`src/rtl/uart_ctrl_pkg.sv`:
```
// Shared definitions for the uart_tx arbiter: FSM state encoding and byte width.
package uart_ctrl_pkg;

    localparam int DATA_W = 8;

    typedef enum logic [1:0] {
        IDLE,
        LAUNCH,
        WAIT_BUSY,
        WAIT_DONE
    } arb_state_t;

endpackage

```
`src/rtl/uart_tx_arbiter_if.sv`:
```
// Requester and uart_tx side signals of the arbiter, bundled as one interface.
// master = arbiter view, slave = producers plus uart_tx view.
interface uart_tx_arbiter_if #(
    parameter int N_REQ = 4,
    parameter int ID_W  = $clog2(N_REQ)
) ();

    logic [N_REQ-1:0]                        req_valid;
    logic [uart_ctrl_pkg::DATA_W*N_REQ-1:0]  req_data;
    logic [N_REQ-1:0]                        req_ready;
    logic                                    tx_trans;
    logic [uart_ctrl_pkg::DATA_W-1:0]        tx_data;
    logic                                    tx_busy;
    logic                                    done_pulse;
    logic [ID_W-1:0]                         done_id;
    logic                                    timeout_err;
    logic                                    active;

    modport master (
        input  req_valid, req_data, tx_busy,
        output req_ready, tx_trans, tx_data, done_pulse, done_id, timeout_err, active
    );

    modport slave (
        output req_valid, req_data, tx_busy,
        input  req_ready, tx_trans, tx_data, done_pulse, done_id, timeout_err, active
    );

endinterface

```
`src/rtl/uart_rr_pick.sv`:
```
// Combinational round-robin search: first requester above last_grant_i, wrapping
// modulo N_REQ, so the last winner has the lowest priority next time.
module uart_rr_pick #(
    parameter int N_REQ = 4,
    parameter int ID_W  = $clog2(N_REQ)
) (
    input  logic [N_REQ-1:0] req_i,
    input  logic [ID_W-1:0]  last_grant_i,
    output logic [ID_W-1:0]  winner_o,
    output logic             any_req_o
);

    logic [ID_W-1:0] idx;

    // NOTE: every output of a combinational block gets a default first, so no path
    // through the loop can leave it unassigned and infer a latch.
    always_comb begin
        winner_o  = '0;
        any_req_o = 1'b0;
        idx       = '0;
        for (int k = 1; k <= N_REQ; k++) begin
            idx = ID_W'((int'(last_grant_i) + k) % N_REQ);
            if (!any_req_o && req_i[idx]) begin
                any_req_o = 1'b1;
                winner_o  = idx;
            end
        end
    end

endmodule

```
`src/rtl/uart_tx_arbiter.sv`:
```
// Shares one uart_tx between N_REQ byte producers: round-robin accept, one trans
// pulse per byte, then tracks tx_busy to done or timeout, tagged with the requester id.
module uart_tx_arbiter
    import uart_ctrl_pkg::*;
#(
    parameter int N_REQ        = 4,
    parameter int ID_W         = $clog2(N_REQ),
    parameter int BUSY_TIMEOUT = 16
) (
    input  logic              clk,
    input  logic              rst,
    uart_tx_arbiter_if.master bus
);

    localparam int               CNT_W    = $clog2(BUSY_TIMEOUT) + 1;
    localparam logic [CNT_W-1:0] CNT_LAST = CNT_W'(BUSY_TIMEOUT - 1);
    localparam logic [ID_W-1:0]  ID_LAST  = ID_W'(N_REQ - 1);

    arb_state_t        state_q, state_d;
    logic [ID_W-1:0]   last_grant_q, last_grant_d;
    logic [ID_W-1:0]   cur_id_q, cur_id_d;
    logic [DATA_W-1:0] tx_data_q, tx_data_d;
    logic [CNT_W-1:0]  cnt_q, cnt_d;
    logic              active_q, active_d;

    logic [ID_W-1:0]   winner;
    logic              any_req;
    logic [DATA_W-1:0] sel_data;
    logic [N_REQ-1:0]  ready;
    logic              done_pulse;
    logic              timeout_err;

    uart_rr_pick #(
        .N_REQ (N_REQ),
        .ID_W  (ID_W)
    ) u_pick (
        .req_i        (bus.req_valid),
        .last_grant_i (last_grant_q),
        .winner_o     (winner),
        .any_req_o    (any_req)
    );

    always_comb begin
        sel_data = '0;
        for (int i = 0; i < N_REQ; i++) begin
            if (winner == ID_W'(i)) sel_data = bus.req_data[i*DATA_W +: DATA_W];
        end
    end

    always_comb begin
        state_d      = state_q;
        last_grant_d = last_grant_q;
        cur_id_d     = cur_id_q;
        tx_data_d    = tx_data_q;
        cnt_d        = cnt_q;
        active_d     = active_q;
        ready        = '0;
        done_pulse   = 1'b0;
        timeout_err  = 1'b0;

        unique case (state_q)
            IDLE: begin
                if (any_req) begin
                    ready[winner] = 1'b1;
                    tx_data_d     = sel_data;
                    cur_id_d      = winner;
                    active_d      = 1'b1;
                    state_d       = LAUNCH;
                end
            end
            LAUNCH: begin
                cnt_d   = '0;
                state_d = WAIT_BUSY;
            end
            WAIT_BUSY: begin
                if (bus.tx_busy) begin
                    state_d = WAIT_DONE;
                end else if (cnt_q == CNT_LAST) begin
                    timeout_err  = 1'b1;
                    active_d     = 1'b0;
                    last_grant_d = cur_id_q;
                    state_d      = IDLE;
                end else begin
                    cnt_d = cnt_q + 1'b1;
                end
            end
            WAIT_DONE: begin
                if (!bus.tx_busy) begin
                    done_pulse   = 1'b1;
                    active_d     = 1'b0;
                    last_grant_d = cur_id_q;
                    state_d      = IDLE;
                end
            end
            default: state_d = IDLE;
        endcase

        // Reset wins: a producer must never see a handshake or an event in a reset cycle.
        if (rst) begin
            ready       = '0;
            done_pulse  = 1'b0;
            timeout_err = 1'b0;
        end
    end

    // NOTE: sequential state uses non-blocking assignments so every register
    // samples pre-edge values regardless of statement order.
    always_ff @(posedge clk) begin
        if (rst) begin
            state_q      <= IDLE;
            last_grant_q <= ID_LAST;
            cur_id_q     <= '0;
            tx_data_q    <= '0;
            cnt_q        <= '0;
            active_q     <= 1'b0;
        end else begin
            state_q      <= state_d;
            last_grant_q <= last_grant_d;
            cur_id_q     <= cur_id_d;
            tx_data_q    <= tx_data_d;
            cnt_q        <= cnt_d;
            active_q     <= active_d;
        end
    end

    assign bus.req_ready   = ready;
    assign bus.tx_trans    = (state_q == LAUNCH);
    assign bus.tx_data     = tx_data_q;
    assign bus.done_pulse  = done_pulse;
    assign bus.done_id     = cur_id_q;
    assign bus.timeout_err = timeout_err;
    assign bus.active      = active_q;

endmodule

```
`src/flat_wrapper.sv`:
```
// flat-port wrapper written by rule: the top's interface ports become plain ports
module uart_tx_arbiter_flat import uart_ctrl_pkg::*;
#(
    parameter int N_REQ        = 4,
    parameter int ID_W         = $clog2(N_REQ),
    parameter int BUSY_TIMEOUT = 16
)
  (clk, rst, bus_req_valid, bus_req_data, bus_tx_busy, bus_req_ready, bus_tx_trans, bus_tx_data, bus_done_pulse, bus_done_id, bus_timeout_err, bus_active);
  uart_tx_arbiter_if #(.N_REQ(N_REQ), .ID_W(ID_W)) bus_i ();
  input  logic clk;
  input  logic rst;
  input wire logic [$bits(bus_i.req_valid)-1:0] bus_req_valid;
  input wire logic [$bits(bus_i.req_data)-1:0] bus_req_data;
  input wire logic [$bits(bus_i.tx_busy)-1:0] bus_tx_busy;
  output wire logic [$bits(bus_i.req_ready)-1:0] bus_req_ready;
  output wire logic [$bits(bus_i.tx_trans)-1:0] bus_tx_trans;
  output wire logic [$bits(bus_i.tx_data)-1:0] bus_tx_data;
  output wire logic [$bits(bus_i.done_pulse)-1:0] bus_done_pulse;
  output wire logic [$bits(bus_i.done_id)-1:0] bus_done_id;
  output wire logic [$bits(bus_i.timeout_err)-1:0] bus_timeout_err;
  output wire logic [$bits(bus_i.active)-1:0] bus_active;
  assign bus_i.req_valid = bus_req_valid;
  assign bus_i.req_data = bus_req_data;
  assign bus_i.tx_busy = bus_tx_busy;
  assign bus_req_ready = bus_i.req_ready;
  assign bus_tx_trans = bus_i.tx_trans;
  assign bus_tx_data = bus_i.tx_data;
  assign bus_done_pulse = bus_i.done_pulse;
  assign bus_done_id = bus_i.done_id;
  assign bus_timeout_err = bus_i.timeout_err;
  assign bus_active = bus_i.active;
  uart_tx_arbiter #(.N_REQ(N_REQ), .ID_W(ID_W), .BUSY_TIMEOUT(BUSY_TIMEOUT)) u_core (.clk(clk), .rst(rst), .bus(bus_i));
endmodule
```
`config.mk`:
```
export PLATFORM = ihp-sg13g2
export DESIGN_NAME = uart_tx_arbiter_flat
export DESIGN_NICKNAME = d
export VERILOG_FILES = /design/src/rtl/uart_ctrl_pkg.sv /design/src/rtl/uart_tx_arbiter_if.sv /design/src/rtl/uart_rr_pick.sv /design/src/rtl/uart_tx_arbiter.sv /design/src/flat_wrapper.sv
export SDC_FILE = /design/constraint.sdc
export NUM_CORES = 1
export LEC_CHECK = 0
export BUFFER_PORTS_ARGS = -buffer_cell sg13g2_buf_2
export CORE_MARGIN = 22
export CORE_UTILIZATION = 50
export DETAILED_ROUTE_END_ITERATION = 6
export PLACE_DENSITY = 0.86
export SYNTH_ARGS = -nofsm -noshare
export SYNTH_HDL_FRONTEND = slang
export SYNTH_SLANG_ARGS = --single-unit
```
`constraint.sdc`:
```
create_clock -name clk -period 1.44 [get_ports clk]
set_clock_uncertainty 0.15 [all_clocks]
set_input_delay 0.144 -clock clk [delete_from_list [all_inputs] [get_ports clk]]
set_output_delay 0.144 -clock clk [all_outputs]
set_load 0.03 [all_outputs]
```
==> results.ini, run 1 <==
[finish]
fin_nets = 298
final_cells = 257
utilization_pct = 70.1
layout_common_cells = 62 x buf_2, 41 x inv_1, 20 x tiehi
n_antenna_cell = 0
drive_gt1_share_pct = 30.4
syn2layout_area_growth_pct = 37.2
final_common_cell = buf_2

[timing]
relSlewSlack_pct = 84.9
rsz0062_at_grt = yes
drv_fanout = 0
period_share_pct = 100
setup_ws_ns = -0.00683
post-route-min-period_ns = 1.45
fmax_mhz = 691
finalHoldViolCount = 0
maxSlewViolCount = 0
worstMarginPinSlew_ns = 0.379
finalSetupViolations = 1

[floorplan]
io_pins = 57
die_y_um = 113
initial_core_util_pct = 51.1
die_w_um = 113
tapCellCount = 0
core.rowCount = 18
dieArea_mm2 = 0.0128
core_mm2 = 0.00470

[global_routing]
grt_pass1_vias = 1394
grtUsagemetal2_pct = 16.8
grt_pass1_wl_um = 8880
use_metal3_pct = 9.82
grt_overflow = 0
grt_usage_pct = 6.42
antenna_found_initial = 0
busiest_layer = Metal2
use_metal4_pct = 0
grt_max_degree = 9

[run_status]
violations = negative setup slack
status = finished, violations left

[logic_synthesis]
syn_inst = 168
yosysSeqAreaShare_pct = 40.8
synth_area_leader_cell = dfrbpq_1
synth.distinct_cells = 24
yosysTopAreaCellShare_pct = 40.8
ys_seq_elements = 20
synth_area_leaders = dfrbpq_1 41%, mux2_1 14%, inv_1 9.3%
synthesis.area_mm2 = 0.00240
ys_warn_count = 1
syn_avg_cell_area_um2 = 14.3

[worst_hold_path]
hold_depth = 4
hold_path.class = in2reg
hp-start = bus_req_data[13]
min_to = u_core.bus.tx_data[5]$_SDFFE_PP0P_

[worst_setup_path]
worstPathArrival_ns = 1.34
slowest_delay_ns = 0.21
worst_path_max_delay_cell = dfrbpq_2
r2r-start = u_core.last_grant_q[1]$_SDFFE_PP1P_
crit_type = reg2reg
r2r_end = u_core.bus.tx_data[0]$_SDFFE_PP0P_
crit_family = compound AO/OA/AOI/OAI gates
path_buf_inv = 3
cp-end-kind = flip-flop
crit_fanout = 4
cp-start-kind = flip-flop
r2r_cells = 8
cpMostUsedCell = buf_8
path_depth = 8
reg2reg_slack_ns = -0.007
cp.required_ns = 1.34
crit_chain = nand2b_1 -> a21oi_2 -> o21ai_1 -> buf_8 -> buf_8 -> buf_4 -> mux2_1 -> a221oi_1

[placed_design]
io_buffers = 56
dp_cells = 247
dp_hpwl_um = 4620
globalplace.congestion = 0.591
pre_cts_slack_ns = 0.0346

[power_and_ir_drop]
p_per_area_mw_per_mm2 = 417
ir_drop_mv = 3.49
power_leakage_uw = 0.104

[cts]
cts_tree = done
numCtsBuffers = 5
clock_path_buffers = 2
htreeDepth = 2
clkLatencyLatePin_ns = 0.20
cts.sinks = 20
path_clk_slew_ns = 0.07
root_buffer = buf_2

[drt]
dr.pass1.iters = 4
drc = 0
wirelength_um = 5880
viasPerCell = 5.22
avgRoutedWirePerCell_um = 22.9
vias = 1341
drtIter0Drc = 87
antenna_left = 0

[run]
maxCapViolations = 0

## cell families after synthesis
| logic type | after synthesis | synth area share [%] |
|---|---|---|
| xor gates and xnor gates | 3 | 1.81 |
| DFF | 20 | 40.8 |
| other | 1 | 0.302 |
| muxes | 19 | 14.3 |
| AOI/OAI and AO/OA | 31 | 13.7 |
| buffers and inverters | 46 | 11.7 |
| and+or+nand+nor | 48 | 17.4 |
## Yosys cell counts
| library cell | count |
|---|---|
| inv_1 | 41 |
| dfrbpq_1 | 20 |
| mux2_1 | 19 |
| o21ai_1 | 14 |
| nor2_1 | 12 |
| nor3_1 | 9 |
| a221oi_1 | 8 |
| nand2_1 | 8 |
| a21oi_1 | 7 |
| nand2b_1 | 5 |
| buf_4 | 3 |
| nor2b_1 | 3 |
| nor4_1 | 3 |
| xnor2_1 | 3 |
| and2_1 | 2 |
| buf_1 | 2 |
| or2_1 | 2 |
| a21o_1 | 1 |
| a22oi_1 | 1 |
| nand2b_2 | 1 |
| nand3_1 | 1 |
| nand4_1 | 1 |
| or4_1 | 1 |
| tiehi | 1 |
## where the power goes
part	switching, uW	internal, uW
Clock	115	69.2
Sequential	26.4	809
Combinational	197	160
## worst register-to-register path: stages (launching register included)
cell and delay, ns:
dfrbpq_2 0.21, nand2b_1 0.09, a21oi_2 0.07, o21ai_1 0.15
buf_8 0.12, buf_8 0.07, buf_4 0.09, mux2_1 0.17
a221oi_1 0.18
## through the flow
stage | area (um2) | TNS [ns] | total power (uW) | hold slack (ns)
after global routing | 3300 | -0.302 | 1440 | 0.0440
after floorplan | 2550 | 0 | 1040 | 0.105
after CTS | 3180 | 0 | 1350 | 0.0440
final | 3300 | -0.00683 | 1380 | 0.0598
after detailed placement | 3100 | 0 | 1170 | 0.132
after global placement | 3100 | 0 | 1160 | 0.131
## final cells by class
type | count | area [um2]
multi-input combinational | 101 | 1180
clock buffer | 5 | 45.4
timing repair buffer | 70 | 722
sequential | 20 | 982
tie | 20 | 145
inverter | 41 | 223
fill | 252 | 1400
## flip-flops by register name (all words and copies together) (netlist names)
signal               count
u_core.last_grant_q      2
u_core.bus.tx_data       8
u_core.state_q           2
u_core.bus.active        1
u_core.bus.done_id       2
u_core.cnt_q             5
## routing by layer
layer	share of wire (%)	vias up	routed length, um
Metal3	42	28	2480
Metal5	0	-	0
Metal1	-	725	-
Metal4	1.7	0	99
Metal2	56	588	3290
## worst max-delay path by stage
stage	from	endpoint	slack, ns
after detailed placement	bus_req_valid[3]	u_core.bus.tx_data[6]$_SDFFE_PP0P_	0.03
after global placement	bus_req_valid[3]	u_core.bus.tx_data[6]$_SDFFE_PP0P_	0.08
final	u_core.last_grant_q[1]$_SDFFE_PP1P_	u_core.bus.tx_data[0]$_SDFFE_PP0P_	-0.007
after global routing	u_core.state_q[1]$_SDFFE_PP0P_	bus_req_ready[0]	-0.06
after floorplan	u_core.last_grant_q[1]$_SDFFE_PP1P_	bus_req_ready[2]	0.07
after CTS	u_core.last_grant_q[1]$_SDFFE_PP1P_	bus_req_ready[0]	0.003
## timing repair
action                                 4_1_cts  5_1_grt
setup buffers                                1        3
endpoints found under the hold margin        1        0
resized for setup                            1       15
pin swaps                                    1        4
setup endpoints to repair                    2       13
hold buffers                                 1        0
Power figures use the tool's default switching activity.
==> run 2: changes to the inputs <==
--- a/config.mk
+++ b/config.mk
@@ -7,9 +7,10 @@
 export LEC_CHECK = 0
 export BUFFER_PORTS_ARGS = -buffer_cell sg13g2_buf_2
 export CORE_MARGIN = 22
-export CORE_UTILIZATION = 50
+export CORE_UTILIZATION = 52
+export CTS_BUF_LIST = sg13g2_buf_4
 export DETAILED_ROUTE_END_ITERATION = 6
-export PLACE_DENSITY = 0.86
+export PLACE_DENSITY = 0.89
 export SYNTH_ARGS = -nofsm -noshare
 export SYNTH_HDL_FRONTEND = slang
 export SYNTH_SLANG_ARGS = --single-unit
==> results.ini, run 2 (synthesis results as in run 1) <==
[run_status]
status = finished clean  ; was finished, violations left

[drt]
metal2_length_um = 2880  ; was 3290 um
wirelength_um = 5470  ; was 5880 um
wl_metal3_um = 2550  ; was 2480 um
wl_metal4_um = 44  ; was 99 um
drtIter0Drc = 58  ; was 87
drc = 0  ; unchanged
avgRoutedWirePerCell_um = 21.2  ; was 22.9 um
antenna_left = 0  ; unchanged
dr.pass1.iters = 4  ; unchanged
viasPerCell = 5.08  ; was 5.22
vias = 1310  ; was 1341

[worst_setup_path]
r2r-start = u_core.last_grant_q[1]$_SDFFE_PP1P_  ; unchanged
r2r_end = u_core.bus.tx_data[7]$_SDFFE_PP0P_  ; was u_core.bus.tx_data[0]$_SDFFE_PP0P_
crit_fanout = 5  ; was 4
worstPathArrival_ns = 1.14  ; was 1.34 ns
crit_type = reg2out  ; was reg2reg
startpoint = u_core.last_grant_q[1]$_SDFFE_PP1P_  ; unchanged
r2r_cells = 8  ; unchanged
reg2reg_slack_ns = 0.06  ; was -0.007 ns
cp-start-kind = flip-flop  ; unchanged
cp-end-kind = output pin  ; was flip-flop
cp.required_ns = 1.15  ; was 1.34 ns

[worst_hold_path]
hold_path.class = in2reg  ; unchanged
min_to = u_core.state_q[0]$_SDFFE_PP0P_  ; was u_core.bus.tx_data[5]$_SDFFE_PP0P_
hp-start = bus_tx_busy  ; was bus_req_data[13]
hold_depth = 3  ; was 4

[timing]
rsz0062_at_grt = yes  ; unchanged
setup_tns_ns = 0  ; was -0.00683 ns
relSlewSlack_pct = 85.8  ; was 84.9%
fmax_mhz = 699  ; was 691 MHz
finalHoldViolCount = 0  ; unchanged
setup_ws_ns = 0.00916  ; was -0.00683 ns
finalSetupViolations = 0  ; was 1
period_share_pct = 99.4  ; was 100%
maxSlewViolCount = 0  ; unchanged
worstMarginPinSlew_ns = 0.356  ; was 0.379 ns
drv_fanout = 0  ; unchanged
post-route-min-period_ns = 1.43  ; was 1.45 ns

[cts]
numCtsBuffers = 5  ; unchanged
clock_path_buffers = 2  ; unchanged
cts.sinks = 20  ; unchanged
htreeDepth = 2  ; unchanged
root_buffer = buf_4  ; was buf_2
clkLatencyLatePin_ns = 0.19  ; was 0.20 ns
hold_buffers = 0  ; was 1
path_clk_slew_ns = 0.04  ; was 0.07 ns
cts_tree = done  ; unchanged

[global_routing]
grt_overflow = 0  ; unchanged
grt_pass1_vias = 1372  ; was 1394
antenna_found_initial = 0  ; unchanged
grt_usage_pct = 6.20  ; was 6.42%
grt_max_degree = 9  ; unchanged
grt_pass1_wl_um = 8450  ; was 8880 um

[run]
maxCapViolations = 0  ; unchanged

[power_and_ir_drop]
p_per_area_mw_per_mm2 = 435  ; was 417 mW/mm2
ir_drop_mv = 5.14  ; was 3.49 mV
power_leakage_uw = 0.0866  ; was 0.104 uW

[floorplan]
die_w_um = 112  ; was 113 um
die_y_um = 112  ; was 113 um
io_pins = 57  ; unchanged
core.rowCount = 17  ; was 18
tapCellCount = 0  ; unchanged
core_mm2 = 0.00435  ; was 0.00470 mm2
initial_core_util_pct = 55.3  ; was 51.1%
dieArea_mm2 = 0.0125  ; was 0.0128 mm2

[finish]
syn2layout_area_growth_pct = 36.2  ; was 37.2%
final_cells = 258  ; was 257
n_antenna_cell = 0  ; unchanged
fill_cells = 207  ; was 252
final_common_cell = buf_2  ; unchanged
fin_nets = 299  ; was 298
layout_common_cells = 61 x buf_2, 41 x inv_1, 20 x tiehi  ; was 62 x buf_2, 41 x inv_1, 20 x tiehi
drive_gt1_share_pct = 28.7  ; was 30.4%
largest_reg_flops = 8  ; unchanged

[placed_design]
pre_cts_slack_ns = 0.00378  ; was 0.0346 ns
dp_hpwl_um = 4570  ; was 4620 um
globalplace.congestion = 0.595  ; was 0.591
dp_cells = 248  ; was 247
io_buffers = 56  ; unchanged

[run 2: power by group]
| group | internal, uW | switching (uW) |
|---|---|---|
| Sequential | 813 | 22.5 |
| Clock | 128 | 120 |
| Combinational | 155 | 188 |
[run 2: per-stage QoR]
step | total power [uW] | instance area (um2) | hold WS [ns] | utilization (%)
after floorplan | 1040 | 2550 | 0.105 | -
final | 1430 | 3270 | 0.0126 | 75.3
after global placement | 1170 | 3110 | 0.129 | 71.5
after global routing | 1490 | 3270 | 0.0291 | 75.3
after CTS | 1420 | 3190 | 0.00427 | 73.4
after detailed placement | 1170 | 3110 | 0.148 | 71.5
[run 2: routing by layer]
layer / part of all wire (%) / global-route usage [%]
Metal5: 0 / 0
Metal4: 0.80 / 0
Metal3: 47 / 10.4
Metal2: 53 / 14.9
[run 2: layout make-up]
class                   instances  area, um2  area share (%)
multi-input cells             101       1160            35.3
inverters                      41        223            6.81
flip-flops and latches         20        982            30.0
clock buffers                   5       72.6            2.22
repair buffers                 71        697            21.3
tie cells                      20        145            4.43
[run 2: how the worst max path moves through the flow]
stage / endpoint / cells past startpoint
global placement: u_core.bus.tx_data[2]$_SDFFE_PP0P_ / 8
finish: bus_req_ready[0] / 6
global route: bus_req_ready[0] / 6
CTS: bus_req_ready[0] / 6
detailed placement: u_core.bus.tx_data[2]$_SDFFE_PP0P_ / 8
floorplan: bus_req_ready[2] / 6
[run 2: worst max-delay path, cell delays in order, from the launching register on]
cell	delay [ns]
dfrbpq_2	0.21
mux2_1	0.16
a22oi_1	0.10
o21ai_1	0.08
buf_2	0.10
nor4_2	0.14
buf_2	0.15
[run 2: what timing repair did]
| item | 4_1_cts | 5_1_grt |
|---|---|---|
| setup buffers | 1 | 4 |
| resized for setup | 2 | 8 |
| endpoints found under the setup margin | 2 | 9 |
| pin swaps | 1 | 2 |
==> run 3: changes to the inputs <==
--- a/config.mk
+++ b/config.mk
@@ -11,6 +11,7 @@
 export CTS_BUF_LIST = sg13g2_buf_4
 export DETAILED_ROUTE_END_ITERATION = 6
 export PLACE_DENSITY = 0.89
+export SETUP_SLACK_MARGIN = 0.2
 export SYNTH_ARGS = -nofsm -noshare
 export SYNTH_HDL_FRONTEND = slang
 export SYNTH_SLANG_ARGS = --single-unit
==> constraint.sdc (replaced) <==
create_clock -name clk -period 1.6 [get_ports clk]
set_clock_uncertainty 0.15 [all_clocks]
set_input_delay 0.16 -clock clk [delete_from_list [all_inputs] [get_ports clk]]
set_output_delay 0.16 -clock clk [all_outputs]
set_load 0.03 [all_outputs]
==> results.ini, run 3 (synthesis results as in run 1) <==
[cts]
htreeDepth = 2  ; unchanged
clock_path_buffers = 2  ; unchanged
path_clk_slew_ns = 0.04  ; about the same
root_buffer = buf_4  ; unchanged
hold_buffers = 0  ; unchanged
cts_tree = done  ; unchanged
cts.sinks = 20  ; unchanged
numCtsBuffers = 5  ; unchanged
clkLatencyLatePin_ns = 0.19  ; about the same

[power_and_ir_drop]
p_total_uw = 1300  ; was 1430 uW
ir_drop_mv = 6.35  ; was 5.14 mV
power_leakage_uw = 0.0875  ; was 0.0866 uW
p_per_area_mw_per_mm2 = 388  ; was 435 mW/mm2

[worst_setup_path]
cp.required_ns = 1.29  ; was 1.15 ns
crit_fanout = 3  ; was 5
cp-start-kind = flip-flop  ; unchanged
startpoint = u_core.last_grant_q[1]$_SDFFE_PP1P_  ; unchanged
crit_type = reg2out  ; unchanged
reg2reg_slack_ns = 0.18  ; was 0.06 ns
r2r_end = u_core.bus.tx_data[4]$_SDFFE_PP0P_  ; was u_core.bus.tx_data[7]$_SDFFE_PP0P_
worstPathArrival_ns = 1.18  ; was 1.14 ns
endpoint = bus_req_ready[0]  ; unchanged
r2r-start = u_core.last_grant_q[1]$_SDFFE_PP1P_  ; unchanged
worst_path_max_delay_cell = dfrbpq_2  ; unchanged
slowest_delay_ns = 0.20  ; was 0.21 ns
cp-end-kind = output pin  ; unchanged
crit_chain = mux2_1 -> a22oi_1 -> o21ai_1 -> buf_8 -> nor4_2 -> buf_2  ; was mux2_1 -> a22oi_1 -> o21ai_1 -> buf_2 -> nor4_2 -> buf_2
r2r_cells = 8  ; unchanged

[finish]
syn2layout_area_growth_pct = 39.8  ; was 36.2%
layout_common_cells = 56 x buf_2, 41 x inv_1, 20 x tiehi  ; was 61 x buf_2, 41 x inv_1, 20 x tiehi
seqCellArea_um2 = 983  ; was 982 um2
fin_nets = 300  ; was 299
n_antenna_cell = 0  ; unchanged
drive_gt1_share_pct = 29.7  ; was 28.7%
final_common_cell = buf_2  ; unchanged
multi_input_area_mm2 = 0.00118  ; was 0.00116 mm2
largest_reg_flops = 8  ; unchanged
fill_cells = 183  ; was 207
design_area_mm2 = 0.00336  ; was 0.00327 mm2

[drt]
vias = 1378  ; was 1310
antenna_left = 0  ; unchanged
wirelength_um = 5890  ; was 5470 um
drtIter0Drc = 59  ; was 58
viasPerCell = 5.32  ; was 5.08
dr.pass1.iters = 4  ; unchanged
drc = 0  ; unchanged
avgRoutedWirePerCell_um = 22.7  ; was 21.2 um

[timing]
setup_tns_ns = 0  ; unchanged
finalSetupViolations = 0  ; unchanged
drv_fanout = 0  ; unchanged
finalHoldViolCount = 0  ; unchanged
worstMarginPinSlew_ns = 0.205  ; was 0.356 ns
maxSlewViolCount = 0  ; unchanged
period_share_pct = 92.8
rsz0062_at_grt = yes  ; unchanged
relSlewSlack_pct = 91.8  ; was 85.8%
fmax_mhz = 673
post-route-min-period_ns = 1.49

[floorplan]
dieArea_mm2 = 0.0125  ; unchanged
initial_core_util_pct = 55.3  ; unchanged
io_pins = 57  ; unchanged
die_w_um = 112  ; unchanged
die_y_um = 112  ; unchanged
tapCellCount = 0  ; unchanged
core.rowCount = 17  ; unchanged
core_mm2 = 0.00435  ; unchanged

[global_routing]
grt_max_degree = 9  ; unchanged
grt_pass1_vias = 1431  ; was 1372
grt_pass1_wl_um = 9020  ; was 8450 um
grt_usage_pct = 6.60  ; was 6.20%
antenna_found_initial = 0  ; unchanged
grt_overflow = 0  ; unchanged

[run]
maxCapViolations = 0  ; unchanged

[worst_hold_path]
hp-start = bus_tx_busy  ; unchanged
hold_path.class = in2reg  ; unchanged

[placed_design]
dp_hpwl_um = 4730  ; was 4570 um
globalplace.congestion = 0.592  ; was 0.595
dpl-instance-area_mm2 = 0.00310  ; was 0.00311 mm2
io_buffers = 56  ; unchanged

[run_status]
status = finished clean  ; unchanged

[run 3: metrics by stage]
stage	worst slack, ns	instances	hold slack (ns)	utilization (%)
floorplan	0.214	187	0.117	-
global placement	0.175	249	0.132	71.3
detailed placement	0.0827	249	0.144	71.3
CTS	0.117	256	0.0163	74.8
global route	0.0579	259	0.0286	77.3
finish	0.115	259	0.0291	77.3
[run 3: worst min path at each step]
stage,end,slack [ns],depth (start not counted)
floorplan,u_core.cnt_q[4]$_SDFFE_PP0P_,0.12,2
global placement,u_core.cnt_q[4]$_SDFFE_PP0P_,0.13,2
detailed placement,u_core.cnt_q[4]$_SDFFE_PP0P_,0.14,2
CTS,u_core.state_q[0]$_SDFFE_PP0P_,0.02,3
global route,u_core.state_q[0]$_SDFFE_PP0P_,0.03,3
finish,u_core.state_q[0]$_SDFFE_PP0P_,0.03,3
[run 3: where the power goes]
part / internal, uW / total [uW] / switching, uW
sequential: 733 / 755 / 22.6
clock: 115 / 221 / 106
combinational: 149 / 327 / 178
[run 3: critical path: cells and delay by family (launching register included)]
family,cells,cell delay [ns]
buffers and inverters,2,0.25
AOI/OAI and AO/OA,2,0.22
DFF,1,0.20
and+or+nand+nor,1,0.14
muxes,1,0.17
[run 3: timing repair]
item | CTS | global route
setup buffers | 2 | 3
pin swaps | 5 | 6
endpoints found under the setup margin | 8 | 13
cloned | 0 | 0
gates resized for setup | 7 | 11
[run 3: routing by layer]
metal | track usage [%] | wire (um) | vias up
Metal4 | 0 | 63 | 0
Metal2 | 16.6 | 3200 | 628
Metal5 | 0 | 0 | -
Metal1 | - | - | 729
Metal3 | 10.6 | 2630 | 21
[run 3: final cells by class]
| cell class | count | area share (%) |
|---|---|---|
| Sequential cell | 20 | 29.3 |
| Inverter | 41 | 6.64 |
| Timing Repair Buffer | 72 | 22.6 |
| Multi-Input combinational cell | 101 | 35.0 |
| Clock buffer | 5 | 2.16 |
| Tie cell | 20 | 4.32 |
